### src/rtl/insmem_loader.sv
// Framed byte-stream loader for the instruction memory write port.
// Holds the core in reset until a length/payload/checksum frame is accepted.
module insmem_loader #(
   parameter int                 MEM_BYTES = 400,
   parameter int                 ADDR_W    = 32,
   parameter logic [ADDR_W-1:0] BASE_ADDR = '0
) (
   input  logic              clk,
   input  logic              rst,
   input  logic              in_valid,
   input  logic [7:0]        in_data,
   output logic              in_ready,
   input  logic              restart,
   output logic              wr_en,
   output logic [ADDR_W-1:0] wr_addr,
   output logic [7:0]        wr_data,
   output logic              cpu_hold,
   output logic              done,
   output logic              err,
   output logic [1:0]        err_code,
   output logic [15:0]       bytes_written
);

   typedef enum logic [2:0] {
      S_LEN_LO, S_LEN_HI, S_DATA, S_CSUM, S_DONE, S_ERR
   } state_t;

   state_t            state_q, state_d;
   logic              in_ready_q, in_ready_d;
   logic              wr_en_q, wr_en_d;
   logic [ADDR_W-1:0] wr_addr_q, wr_addr_d;
   logic [7:0]        wr_data_q, wr_data_d;
   logic              cpu_hold_q, cpu_hold_d;
   logic              done_q, done_d;
   logic              err_q, err_d;
   logic [1:0]        err_code_q, err_code_d;
   logic [15:0]       bw_q, bw_d;
   logic [15:0]       length_q, length_d;
   logic [7:0]        csum_q, csum_d;

   logic        accept;
   logic [15:0] len_full;
   logic        len_big;
   logic        len_odd;

   assign accept   = in_valid && in_ready_q;
   assign len_full = {in_data, length_q[7:0]};
   assign len_big  = 32'(len_full) > 32'(MEM_BYTES);
   assign len_odd  = len_full[1:0] != 2'b00;

   always_ff @(posedge clk) begin
      if (rst) begin
         state_q    <= S_LEN_LO;
         in_ready_q <= 1'b0;
         wr_en_q    <= 1'b0;
         wr_addr_q  <= BASE_ADDR;
         wr_data_q  <= 8'h00;
         cpu_hold_q <= 1'b1;
         done_q     <= 1'b0;
         err_q      <= 1'b0;
         err_code_q <= 2'd0;
         bw_q       <= 16'd0;
         length_q   <= 16'd0;
         csum_q     <= 8'h00;
      end else begin
         state_q    <= state_d;
         in_ready_q <= in_ready_d;
         wr_en_q    <= wr_en_d;
         wr_addr_q  <= wr_addr_d;
         wr_data_q  <= wr_data_d;
         cpu_hold_q <= cpu_hold_d;
         done_q     <= done_d;
         err_q      <= err_d;
         err_code_q <= err_code_d;
         bw_q       <= bw_d;
         length_q   <= length_d;
         csum_q     <= csum_d;
      end
   end

   always_comb begin
      state_d = state_q;
      unique case (state_q)
         S_LEN_LO: if (accept) state_d = S_LEN_HI;
         S_LEN_HI: begin
            if (accept) begin
               if (len_big || len_odd)   state_d = S_ERR;
               else if (len_full == 0)   state_d = S_CSUM;
               else                      state_d = S_DATA;
            end
         end
         S_DATA: begin
            if (accept && (bw_q + 16'd1 == length_q))
               state_d = S_CSUM;
         end
         S_CSUM: begin
            if (accept)
               state_d = (in_data == csum_q) ? S_DONE : S_ERR;
         end
         S_DONE, S_ERR: if (restart) state_d = S_LEN_LO;
         default: state_d = S_LEN_LO;
      endcase
   end

   // Status flags are registered copies of the next state.
   always_comb begin
      length_d   = length_q;
      csum_d     = csum_q;
      bw_d       = bw_q;
      wr_en_d    = 1'b0;
      wr_addr_d  = wr_addr_q;
      wr_data_d  = wr_data_q;
      err_code_d = err_code_q;
      unique case (state_q)
         S_LEN_LO: if (accept) length_d[7:0] = in_data;
         S_LEN_HI: begin
            if (accept) begin
               length_d[15:8] = in_data;
               if (len_big)      err_code_d = 2'd1;
               else if (len_odd) err_code_d = 2'd2;
            end
         end
         S_DATA: begin
            if (accept) begin
               wr_en_d   = 1'b1;
               wr_addr_d = BASE_ADDR + ADDR_W'(bw_q);
               wr_data_d = in_data;
               csum_d    = csum_q ^ in_data;
               bw_d      = bw_q + 16'd1;
            end
         end
         S_CSUM: begin
            if (accept && (in_data != csum_q)) err_code_d = 2'd3;
         end
         S_DONE, S_ERR: begin
            if (restart) begin
               err_code_d = 2'd0;
               bw_d       = 16'd0;
               csum_d     = 8'h00;
            end
         end
         default: ;
      endcase
      in_ready_d = (state_d == S_LEN_LO) || (state_d == S_LEN_HI) ||
                   (state_d == S_DATA)   || (state_d == S_CSUM);
      done_d     = state_d == S_DONE;
      err_d      = state_d == S_ERR;
      cpu_hold_d = state_d != S_DONE;
   end

   assign in_ready      = in_ready_q;
   assign wr_en         = wr_en_q;
   assign wr_addr       = wr_addr_q;
   assign wr_data       = wr_data_q;
   assign cpu_hold      = cpu_hold_q;
   assign done          = done_q;
   assign err           = err_q;
   assign err_code      = err_code_q;
   assign bytes_written = bw_q;

endmodule

### config.mk
export PLATFORM = asap7
export DESIGN_NAME = insmem_loader
export DESIGN_NICKNAME = d
export VERILOG_FILES = /design/src/rtl/insmem_loader.sv
export SDC_FILE = /design/constraint.sdc
export NUM_CORES = 1
export LEC_CHECK = 0
export BUFFER_PORTS_ARGS = -buffer_cell BUFx2_ASAP7_75t_R
export CORE_ASPECT_RATIO = 2
export CORE_MARGIN = 0.5
export CORE_UTILIZATION = 50
export CORNER = WC
export DETAILED_ROUTE_END_ITERATION = 12
export GPL_TIMING_DRIVEN = 0
export PLACE_DENSITY = 0.82
export SYNTH_ARGS = -nofsm -noshare
export SYNTH_HDL_FRONTEND = slang
export SYNTH_SLANG_ARGS = --single-unit
### constraint.sdc
# times in ps, capacitances in fF
create_clock -name clk -period 460 [get_ports clk]
set_input_delay 46 -clock clk [delete_from_list [all_inputs] [get_ports clk]]
set_output_delay 46 -clock clk [all_outputs]
set_load 2 [all_outputs]
======== After elaboration in Yosys (flattened, before gate mapping) ========
Cells that the tools add are included.
operators by class
  eq/ne operators ......................... 19
  add/sub/neg operators ................... 1
  muxes and demuxes ....................... 22
  bitwise operators ....................... 2
  reduce and logical (&&, ||, !) cells .... 20
  magnitude comparators ................... 1
operators with widths
  operator                 count
  $mux W16                 2
  $pmux W16 S2             1
  $mux W3                  6
  $add A16 B1 Y16 const B  1
  $eq A16 B16 Y1           1
  $gt A16 B9 Y1 const B    1
  $logic_not A16 Y1        1
  $mux W8                  2
  $pmux W8 S2              1
  $pmux W3 S5              1
  $eq A3 B2 Y1 const B     4
  $eq A3 B3 Y1 const B     4
  $mux W2                  5
  $eq A8 B8 Y1             1
  $ne A2 B2 Y1 const B     4
  $ne A8 B8 Y1             1
  $xor A8 B8 Y8            1
  $eq A3 B1 Y1 const B     2
  $logic_not A3 Y1         2
  $ne A3 B3 Y1 const B     2
  $pmux W2 S3              1
  $reduce_and A2 Y1        3
  $reduce_and A5 Y1        1
  $logic_or A1 B1 Y1       4
  7 further kinds          13
word-level totals
  input bits .............................. 12
  bits in registers ....................... 74

======== Depth between registers and ports, before layout ========
Gate-level depths: netlist (run 1).
  word-level depth ........................ 9
  depth in mapped cells ................... 8
  gate-level depth less buffers ........... 7

======== Least setup slack after synthesis (run 1) ========
OpenSTA, ideal clock, no wires.
  path type ............................... register to register
  from .................................... reg bw_q[2] (netlist: bytes_written[2])
  to ...................................... reg err_q (netlist: err)
  required time ........................... 431.6 ps
  cell stages (with the launch flop) ...... 8
  arrival ................................. 464.9 ps
  setup slack ............................. -33.3 ps
  library setup time ...................... 28.4 ps
  buffers on the path ..................... 1
  cell sequence ........................... DFFHQNx1 OR4x1 BUFx6f OR3x1 XNOR2x2 AND4x1 AND5x1 OA21x2
on the way
  cells in the longest elaborated chain, start to end .. 6
ends and longest elaborated chain
  what                    line  source
  from (decl)             37    logic [15:0] bw_q, bw_d;
  from (signal assigned)  75    bw_q <= bw_d;
  $add A16 B1 Y16         93    if (accept && (bw_q + 16'd1 == length_q))
  $eq A16 B16 Y1          93
  $logic_and A1 B1 Y1     93
  $mux W3                 93
  $pmux W3 S5             83    unique case (state_q)
  $eq A3 B3 Y1            147   err_d = state_d == S_ERR;
  to (signal assigned)    73    err_q <= err_d;
  to (decl)               35    logic err_q, err_d;
No other way between the ends.
A chain may end at the register's enable or synchronous reset.

======== Final worst setup path (run 1) ========
  from .................................... reg bw_q[1] (netlist: bytes_written[1])
  to ...................................... reg err_q (netlist: err)
Same word-level chain as after synthesis.

==> key figures, run 1 <==
Outcome
  – Outcome: complete, but fails checks
  – Failing checks: setup timing

Logic synthesis
  – Post-synth top area share: 34.9%
  – Leading area contributor after synthesis: DFFHQNx1
  – Top_reg_cell synth: DFFHQNx1
  – Cell Area, Synth: ~62 sq um
  – Post-synth ARST share: 0%
  – Ranking of synthesized cells by area: DFFHQNx1, OA21x2, BUFx2
  – Unique masters post-synth: 34
  – Sequential area share after synthesis: approximately a third
  – Synth Instances: around 510
  – Syn. warnings: 1
  – Yosys reg bits: 74
  – Synthesized area per cell: 0.122 sq um

Timing
  – Final hold violations: 0
  – Relative slew slack: 63.2%
  – Setup violations, final: 4
  – Final slew viol count: 0
  – Setup_tns: -114 ps
  – Max Fclk: 2040 MHz
  – Setup ws final: -31.3 ps
  – RSZ-0062 raised after global routing: true
  – Crit path time final: 491 ps
  – Final worst path period share: 107%
  – Least-Margin Pin Slew: roughly 120 ps
  – Clock Skew: about 6.5 ps

Critical path
  – Crit end category: flop
  – FF-to-FF setup slack: -31 ps
  – Arrival @ worst endpoint: 565 ps
  – RR Endpoint: err
  – Critical path endpoint: err
  – Critical Path Start: bytes_written[1]
  – Worst setup path class: flop to flop
  – Worst setup SP type: flop
  – Crit-path max FO: 6
  – Worst EP required: 533 ps
  – Worst R2R Start: bytes_written[1]
  – Reg2Reg Depth: 7

Power and ir drop
  – Flop pwr share: 55.1%
  – Comb pwr share: 13.0%
  – Sw frac: 24.7%
  – Clock network power share: 31.9%
  – Int Pwr: 0.000213 W
  – Worst VDD drop: between 1 and 1.5 mV
  – Total power: 0.000284 W
  – Sw Pwr: 0.0000702 W
  – Total power divided by cell area: between 3000 and 4000 nW/um^2
  – Lkg Pwr: between 1000 and 1500 nW

CTS
  – Worst skew pair latency: between 90 and 100 ps
  – CTS buffer count: 9
  – Clock Sinks: 74
  – H-tree levels: 3
  – TritonCTS clock tree: built
  – Clock Tree Root: BUFx4
  – Clock Tree Buf Depth: 2
  – Worst-path clk slew: 34 ps

Floorplanning
  – Die area: roughly 150 sq um
  – Initial Util: 50.8%
  – Die W: 8.86 um
  – Die Ht: between 15 and 20 um
  – Row count: 58
  – Ports: 75
  – Core area: 122 sq um

Drt
  – Detailed Route Iter0 Violations: 62
  – DR vias/cell: 6.31
  – Pre-Repair DR Iteration Count: 4
  – Number of remaining DRC errors: 0
  – DR WL/cell: roughly 1.7 um
  – Vias post-DR: 4,627
  – Antenna Nets Post-Route: 0
  – Total wire length: 1260 um

Placed design
  – PortBufs: between 50 and 60
  – Hpwl dp: 929 um
  – Final Wtd Congestion: around 0.55

Worst hold path
  – Hold path start: in_data[2]
  – Worst min-delay path class: input pin to flop

Layout
  – Ant. Diodes: 0
  – Fin nets: 625
  – Layout area overhead: 19.5%
  – Ratio of cells with drive above 1 in the final layout: 50.7%

Global route
  – Largest net degree at the start of global routing: 12
  – Grt ovf: 0
  – Vias in the first global route: 4,174
  – First-pass GRT wire length: 1980 um
  – Total GRT Usage: 10.6%

Job
  – MaxCap Viol Count: 0
how the worst min path moves through the flow:
stage	to	slack [ps]	cells after the start
2_1_floorplan	wr_data[1]	63	1
5_1_grt	wr_data[2]	0.5	2
4_1_cts	wr_data[3]	1	2
3_5_place_dp	wr_data[3]	104	2
3_3_place_gp	wr_data[3]	104	2
6_report	wr_data[2]	4	2
worst max-delay path: stages, from the launching register on:
cell,delay [ps]
DFFHQNx1,95
OR4x1,82
BUFx6f,40
OR3x1,51
XNOR2x2,46
AND4x1,47
AND5x2,71
OA21x2,39
cells in the mapped netlist (all sizes together) (10+ instances only):
master and count:
OR4 10, AND3 16, OR3 18, NAND2 39, XNOR2 30, BUF 73, AOI21 10, NOR2 18
OA211 29, DFFHQN 74, AO21 21, INV 61, OA21 57
per-stage QoR:
| step | utilization (%) | hold slack (ps) | cell area, sq um | worst slack [ps] | std cells |
|---|---|---|---|---|---|
| global placement | 57.7 | 104 | 70.2 | -50.2 | 694 |
| CTS | 60.3 | 1.22 | 73.4 | -32.2 | 727 |
| floorplan | - | 63.1 | 62.7 | -21.4 | 521 |
| detailed placement | 57.7 | 104 | 70.2 | -52.2 | 694 |
| global route | 60.7 | 0.480 | 73.9 | -40.2 | 733 |
| finish | 60.7 | 3.60 | 73.9 | -31.3 | 733 |
layout make-up:
cell class	count	area (sq um)
Sequential cell	74	21.6
Clock buffer	13	1.34
Tap cell	116	3.38
Clock inverter	2	0.146
Fill cell	646	47.9
Multi-Input combinational cell	297	32.5
Timing Repair Buffer	82	6.15
Inverter	61	2.70
Buffer	72	5.35
Tie cell	16	0.700
sequential cells by signal (all words and copies together) (netlist names), 2 cells and up:
register / count
state_q: 3
wr_data: 8
bytes_written: 16
wr_addr: 16
csum_q: 8
length_q: 16
err_code: 2
power groups by stage:
stage / combinational, W / sequential, W / clock [W]
finish: 0.0000371 / 0.000156 / 0.0000907
global route: 0.0000386 / 0.000157 / 0.0000955
CTS: 0.0000366 / 0.000156 / 0.0000907
detailed placement: 0.0000363 / 0.000162 / 0
global placement: 0.0000361 / 0.000162 / 0
floorplan: 0.0000302 / 0.000162 / 0
repair_timing:
| item | CTS | global route |
|---|---|---|
| setup buffers | 18 | 6 |
| hold buffers | 0 | 1 |
| gates resized for setup | 4 | 3 |
| endpoints found under the setup margin | 32 | 22 |
| pin swaps | 7 | 8 |
| endpoints found under the hold margin | 0 | 1 |
routing by layer:
| metal | track usage (%) | wire length, um |
|---|---|---|
| M6 | 0 | 0 |
| M3 | 23.1 | 656 |
| M7 | 0 | 0 |
| M4 | 2.17 | 128 |
| M5 | 3.04 | 39 |
| M2 | 22.8 | 439 |
kinds of logic (layout without fill, tap and decap cells):
| group | count (synthesis) | after routing | share of synthesized area (%) |
|---|---|---|---|
| DFF | 74 | 74 | 34.9 |
| AOI/OAI and AO/OA | 136 | 136 | 24.4 |
| other | 1 | 16 | 0.0708 |
| buffers and inverters | 134 | 230 | 13.1 |
| xor gates and xnor gates | 33 | 33 | 8.61 |
| and+or+nand+nor | 128 | 128 | 19.0 |
cells in the final DEF (no fill, tap or decap), drive strengths merged, types with 18 or more instances in the layout:
master,instances
BUF,167
OA21,57
OA211,29
OR3,18
AO21,21
XNOR2,30
INV,63
NAND2,39
DFFHQN,74
NOR2,18
Power figures use the tool's default switching activity.
==> run 2: changes to the inputs <==
--- a/config.mk
+++ b/config.mk
@@ -12,7 +12,8 @@
 export CORNER = WC
 export DETAILED_ROUTE_END_ITERATION = 12
 export GPL_TIMING_DRIVEN = 0
-export PLACE_DENSITY = 0.82
+export PLACE_DENSITY = 0.76
+export SLEW_MARGIN = 20
 export SYNTH_ARGS = -nofsm -noshare
 export SYNTH_HDL_FRONTEND = slang
 export SYNTH_SLANG_ARGS = --single-unit
==> run 2 against run 1 <==
Non-clock buffer count shrank 3. Critical path type unchanged. Maximum frequency grew 1.5%. The run still ends with setup timing unresolved. Routed wire length grew 1.6%.
==> key figures, run 2 (synthesis gave the netlist of run 1 again) <==
Outcome
  – Outcome: complete, but fails checks
  – Failing checks: setup timing

CTS
  – Clock Sinks: 74 (unchanged)
  – Clock Tree Buf Depth: 2 (unchanged)
  – CTS buffer count: 9 (unchanged)
  – Clock Tree Root: BUFx4
  – H-tree levels: 3 (unchanged)
  – Worst skew pair latency: 92 ps (about the same)
  – Worst-path clk slew: 33 ps (about the same)
  – TritonCTS clock tree: built

Drt
  – M2 wire length: 462 um (+5.2%)
  – Pre-Repair DR Iteration Count: 3 (-1)
  – Total wire length: 1280 um (+1.6%)
  – Detailed Route Iter0 Violations: 68 (+9.7%)
  – WL M4: 105 um (-18%)
  – DR WL/cell: 1.76 um (+2.0%)
  – Vias post-DR: 4,586 (-0.89%)
  – DR vias/cell: 6.28 (-0.48%)
  – Number of remaining DRC errors: 0 (unchanged)
  – Wire length on M3: 673 um (+2.6%)
  – Antenna Nets Post-Route: 0 (unchanged)

Critical path
  – Critical path endpoint: state_q[0]
  – Worst setup path class: flop to flop
  – Reg2Reg Depth: 7 (unchanged)
  – Crit-path leading delay family: simple AND/OR/NAND/NOR gates
  – Critical Path Stages: 7 (unchanged)
  – Worst setup SP type: flop
  – Crit path buf inv count: 1 (unchanged)
  – FF-to-FF setup slack: -24 ps (+7 ps)
  – Crit-path max FO: 6 (unchanged)
  – Largest stage delay, worst path: 98 ps (+3 ps)
  – Worst R2R Start: bytes_written[2]
  – Arrival @ worst endpoint: 556 ps (-9 ps)
  – Critical Path, Cell by Cell: OR4x1 > BUFx6f > OR3x1 > XNOR2x2 > AND4x1 > AND5x2 > OA21x2
  – Critical Path Start: bytes_written[2]
  – Crit-path slowest cell: DFFHQNx1
  – Worst EP required: 532 ps (-2 ps)
  – RR Endpoint: state_q[0]
  – Crit end category: flop

Timing
  – RSZ-0062 raised after global routing: true
  – Clock Skew: 6.01 ps (-0.463 ps)
  – Final worst path period share: 105% (-1.6 points)
  – Relative slew slack: 62.1% (-1.1 points)
  – Setup_tns: -87.9 ps (+26.1 ps)
  – Final hold violations: 0 (unchanged)
  – Final slew viol count: 0 (unchanged)
  – Least-Margin Pin Slew: 121 ps (+3.50 ps)
  – Setup violations, final: 4 (unchanged)
  – Setup ws final: -23.9 ps (+7.44 ps)
  – Max Fclk: 2070 MHz (+1.5%)
  – Crit path time final: 484 ps (-7.44 ps)

Layout
  – Commonest non-fill, non-tap cell in the layout: BUFx2
  – Fin nets: 622 (-0.48%)
  – Ant. Diodes: 0 (unchanged)
  – Layout area overhead: 19.4% (about the same)
  – Commonest cells after routing, fill and taps aside: BUFx2, DFFHQNx1, INVx1
  – Fill cells: 683 (+5.7%)
  – Ratio of cells with drive above 1 in the final layout: 50.5% (-0.24 points)

Placed design
  – Hpwl dp: 941 um (+1.3%)
  – Final Wtd Congestion: 0.527 (-5.0%)
  – PortBufs: 57 (unchanged)
  – Pre-CTS setup slack: -55.2 ps (-3.04 ps)

Power and ir drop
  – Worst VDD drop: 1.20 mV (-13%)
  – Lkg Pwr: 1080 nW (-0.11%)
  – Int Pwr: 0.000221 W (+3.7%)
  – Flop pwr share: 53.6% (-1.5 points)
  – Total power divided by cell area: 3950 nW/um^2 (+2.7%)
  – Sw frac: 23.9% (-0.77 points)
  – Clock network power share: 33.6% (+1.7 points)
  – Comb pwr share: 12.7% (-0.3 points)
  – Sw Pwr: 0.0000699 W (-0.56%)

Floorplanning
  – Die Ht: 16.7 um (unchanged)
  – Row count: 58 (unchanged)
  – Initial Util: 50.8% (unchanged)
  – Die W: 8.86 um (unchanged)
  – Ports: 75 (unchanged)
  – Die area: 148 sq um (unchanged)
  – Core area: 122 sq um (unchanged)

Job
  – MaxCap Viol Count: 0 (unchanged)

Global route
  – First-pass GRT wire length: 2000 um (+1.1%)
  – Grt ovf: 0 (unchanged)
  – Largest net degree at the start of global routing: 12 (unchanged)
  – Vias in the first global route: 4,182 (+0.19%)
  – Total GRT Usage: 10.8% (+0.24 points)

Worst hold path
  – Hold path start: in_data[4]
  – Worst min-delay path class: input pin to flop
## run 2: changes by cell type in the layout (fill, tap and decap cells not counted), sizes merged
cell  before  now
BUF      167  165
INV       63   62
## run 2: worst min path at each step
stage	to	slack, ps	cells after the start
5_1_grt	wr_data[4]	2	2
2_1_floorplan	wr_data[1]	63	1
3_5_place_dp	wr_data[2]	106	2
4_1_cts	wr_data[3]	2	2
6_report	wr_data[4]	6	2
3_3_place_gp	wr_data[2]	104	2
## run 2: final cells by class
cell class	count	area (sq um)	area share, %
Multi-Input combinational cell	297	32.5	44.0
Sequential cell	74	21.6	29.2
Timing Repair Buffer	79	5.89	7.98
Buffer	72	5.42	7.35
Tap cell	116	3.38	4.58
Inverter	61	2.70	3.65
Clock buffer	14	1.59	2.15
Tie cell	16	0.700	0.948
Clock inverter	1	0.0729	0.0988
## run 2: per-stage QoR
| step | instance area [sq um] | utilization (%) | hold WS, ps | power, W | cells |
|---|---|---|---|---|---|
| floorplan | 62.7 | - | 63.1 | 0.000192 | 521 |
| global placement | 70.2 | 57.7 | 104 | 0.000199 | 694 |
| detailed placement | 70.2 | 57.7 | 106 | 0.000199 | 694 |
| CTS | 73.4 | 60.2 | 1.60 | 0.000292 | 724 |
| global route | 73.8 | 60.6 | 1.68 | 0.000299 | 730 |
| finish | 73.8 | 60.6 | 6.25 | 0.000292 | 730 |
## run 2: power by group through the flow
stage	Sequential, W	Clock (W)	Combinational (W)
after floorplan	0.000162	0	0.0000302
after global placement	0.000162	0	0.0000363
after detailed placement	0.000162	0	0.0000365
after CTS	0.000156	0.0000987	0.0000367
after global routing	0.000157	0.000104	0.0000387
final	0.000156	0.0000981	0.0000371
## run 2: repair_timing
action / in CTS / in global routing
pin swaps: 7 / 6
setup buffers: 15 / 5
hold buffers: 0 / 2
cloned: 0 / 0
setup endpoints to repair: 32 / 27
gates resized for setup: 5 / 4
hold endpoints to repair: 0 / 2
## run 2: layer usage
layer	part of all wire, %	vias up	track usage (%)
M1	-	1837	-
M2	36	2446	23.9
M3	52	244	23.0
M4	8.2	59	2.31
M5	3.3	0	3.35
M6	0	0	0
M7	0	-	0
==> run 3: changes to the inputs <==
--- a/config.mk
+++ b/config.mk
@@ -10,9 +10,10 @@
 export CORE_MARGIN = 0.5
 export CORE_UTILIZATION = 50
 export CORNER = WC
+export CTS_BUF_LIST = BUFx4_ASAP7_75t_R
 export DETAILED_ROUTE_END_ITERATION = 12
 export GPL_TIMING_DRIVEN = 0
-export PLACE_DENSITY = 0.76
+export PLACE_DENSITY = 0.73
 export SLEW_MARGIN = 20
 export SYNTH_ARGS = -nofsm -noshare
 export SYNTH_HDL_FRONTEND = slang
==> constraint.sdc (replaced) <==
# times in ps, capacitances in fF
create_clock -name clk -period 475 [get_ports clk]
set_input_delay 47.5 -clock clk [delete_from_list [all_inputs] [get_ports clk]]
set_output_delay 47.5 -clock clk [all_outputs]
set_load 2 [all_outputs]
==> run 3 against run 2 <==
First-iteration DRC count rose by 12%. Routed wire length is 0.31% higher. Global-route usage about the same. Critical endpoint is now err. Sequential cell count is the same. Via count down 0.57%. Hold slack got worse by 2.7 ps. Clock power decreased by 17%. The flow still finishes with violations (setup timing).
==> key figures, run 3 (synthesis gave the netlist of run 1 again) <==
Outcome
  – Outcome: complete, but fails checks
  – Failing checks: setup timing

Placed design
  – DP Cell Count: 694 (unchanged)
  – Hpwl dp: 958 um (+1.9%)
  – Final Wtd Congestion: 0.527 (about the same)
  – PortBufs: 57 (unchanged)

CTS
  – TritonCTS clock tree: built
  – Worst skew pair latency: 93 ps (about the same)
  – Clock Tree Buf Depth: 2 (unchanged)
  – CTS buffer count: 9 (unchanged)
  – Worst-path clk slew: 36 ps (+3 ps)
  – Clock Sinks: 74 (unchanged)
  – H-tree levels: 3 (unchanged)
  – Clock Tree Root: BUFx4

Drt
  – M2 wire length: 474 um (+2.6%)
  – Total wire length: 1290 um (+0.31%)
  – WL M4: 96 um (-8.6%)
  – Vias post-DR: 4,560 (-0.57%)
  – DR WL/cell: 1.76 um (+0.17%)
  – Antenna Nets Post-Route: 0 (unchanged)
  – DR vias/cell: 6.24 (-0.70%)
  – Pre-Repair DR Iteration Count: 3 (unchanged)
  – Detailed Route Iter0 Violations: 76 (+12%)
  – Number of remaining DRC errors: 0 (unchanged)
  – Wire length on M3: 687 um (+2.1%)

Floorplanning
  – Core area: 122 sq um (unchanged)
  – Ports: 75 (unchanged)
  – Row count: 58 (unchanged)
  – Die W: 8.86 um (unchanged)
  – Die area: 148 sq um (unchanged)
  – Die Ht: 16.7 um (unchanged)
  – Initial Util: 50.8% (unchanged)

Timing
  – RSZ-0062 raised after global routing: true
  – Least-Margin Pin Slew: 123 ps (+1.72 ps)
  – Hold Worst Slack: 3.59 ps (-2.66 ps)
  – Setup ws final: -18.4 ps (+5.48 ps)
  – Setup_tns: -48.0 ps (+39.9 ps)
  – Clock Skew: 6.42 ps (+0.408 ps)
  – Max Fclk: 2030 MHz (-1.9%)
  – Final worst path period share: 104% (-1.3 points)
  – Crit path time final: 493 ps (+9.52 ps)
  – Setup violations, final: 3 (-1)
  – Final hold violations: 0 (unchanged)
  – Relative slew slack: 61.6% (-0.54 points)
  – Final slew viol count: 0 (unchanged)

Critical path
  – Worst setup path class: flop to flop
  – Reg2Reg Depth: 7 (unchanged)
  – Critical Path, Cell by Cell: OR4x1 > BUFx6f > OR3x1 > XNOR2x2 > AND4x1 > AND5x2 > OA21x2
  – Worst R2R Start: bytes_written[2]
  – Largest stage delay, worst path: 99 ps (about the same)
  – Worst setup SP type: flop
  – Crit-path slowest cell: DFFHQNx1
  – Crit-path max FO: 5 (-1)
  – FF-to-FF setup slack: -18 ps (+5 ps)
  – Worst EP required: 548 ps (+16 ps)
  – RR Endpoint: err
  – Crit end category: flop
  – Arrival @ worst endpoint: 566 ps (+11 ps)

Layout
  – Commonest non-fill, non-tap cell in the layout: BUFx2
  – Ratio of cells with drive above 1 in the final layout: 50.4% (-0.082 points)
  – Layout area overhead: 18.8%
  – Commonest cells after routing, fill and taps aside: BUFx2, DFFHQNx1, INVx1
  – Fin nets: 622 (unchanged)
  – Fill cells: 727 (+6.4%)
  – Utilization after layout: 60.3% (-0.31 points)
  – Final cell count without fillers: 731 (+0.14%)
  – Ant. Diodes: 0 (unchanged)

Global route
  – Largest net degree at the start of global routing: 13 (+1)
  – Total GRT Usage: 10.8% (about the same)
  – Vias in the first global route: 4,179 (-0.072%)
  – First-pass GRT wire length: 2000 um (+0.30%)
  – Grt ovf: 0 (unchanged)

Job
  – MaxCap Viol Count: 0 (unchanged)

Worst hold path
  – Hold Path End: wr_data[3]
  – Hold Crit Depth: 2 (unchanged)
  – Hold path start: in_data[3]
  – Worst min-delay path class: input pin to flop

Power and ir drop
  – Lkg Pwr: 1060 nW (-1.1%)
  – Worst VDD drop: 1.12 mV (-6.9%)
  – Total power divided by cell area: 3670 nW/um^2 (-7.2%)
-- run 3: final cells by class --
class | count | area (sq um) | share of cell area [%]
Inverter | 61 | 2.70 | 3.67
Tie cell | 16 | 0.700 | 0.953
Clock inverter | 7 | 0.467 | 0.635
Timing Repair Buffer | 79 | 5.88 | 8.00
Clock buffer | 9 | 0.919 | 1.25
Sequential cell | 74 | 21.6 | 29.4
Tap cell | 116 | 3.38 | 4.61
Multi-Input combinational cell | 297 | 32.5 | 44.2
Buffer | 72 | 5.35 | 7.29
-- run 3: timing repair --
item,4_1_cts,5_1_grt
cloned,1,0
pin swaps,5,6
setup endpoints to repair,25,24
endpoints found under the hold margin,0,1
setup buffers,13,7
hold buffers,0,1
resized for setup,4,1
-- run 3: through the flow --
| stage | total power (W) | worst slack [ps] | instance area [sq um] |
|---|---|---|---|
| 3_5_place_dp | 0.000193 | -40.4 | 70.2 |
| 4_1_cts | 0.000270 | -18.6 | 73.0 |
| 5_1_grt | 0.000276 | -25.5 | 73.4 |
| 6_report | 0.000269 | -18.4 | 73.4 |
| 3_3_place_gp | 0.000192 | -39.6 | 70.2 |
| 2_1_floorplan | 0.000186 | -6.41 | 62.7 |
-- run 3: power by group --
part / leakage, nW / internal (W) / total [W] / switching [W]
Combinational: 855 / 0.0000182 / 0.0000358 / 0.0000168
Clock: 21.2 / 0.0000306 / 0.0000819 / 0.0000513
Sequential: 189 / 0.000148 / 0.000151 / 0.00000311
Total: 1060 / 0.000197 / 0.000269 / 0.0000712
-- run 3: how the worst max path moves through the flow --
stage | cells past startpoint | to | from
3_3_place_gp | 7 | err | bytes_written[2]
4_1_cts | 8 | err | bytes_written[0]
5_1_grt | 7 | err | bytes_written[2]
3_5_place_dp | 6 | err | state_q[1]
2_1_floorplan | 8 | err | bytes_written[0]
6_report | 7 | err | bytes_written[2]
-- run 3: metal layers --
layer | global-route usage (%) | up-vias | share of wire [%]
M6 | 0 | 0 | 0
M5 | 2.71 | 0 | 2.3
M3 | 23.7 | 237 | 53
M2 | 24.1 | 2431 | 37
M7 | 0 | - | 0
M1 | - | 1839 | -
M4 | 1.75 | 53 | 7.5
-- run 3: worst max-delay path, delay by kind of cell (launching register included) --
family	cells	cell delay, ps
buffers and inverters	1	42
and+or+nand+nor	4	246
DFF	1	99
AOI/OAI and AO/OA	1	39
xor gates and xnor gates	1	46
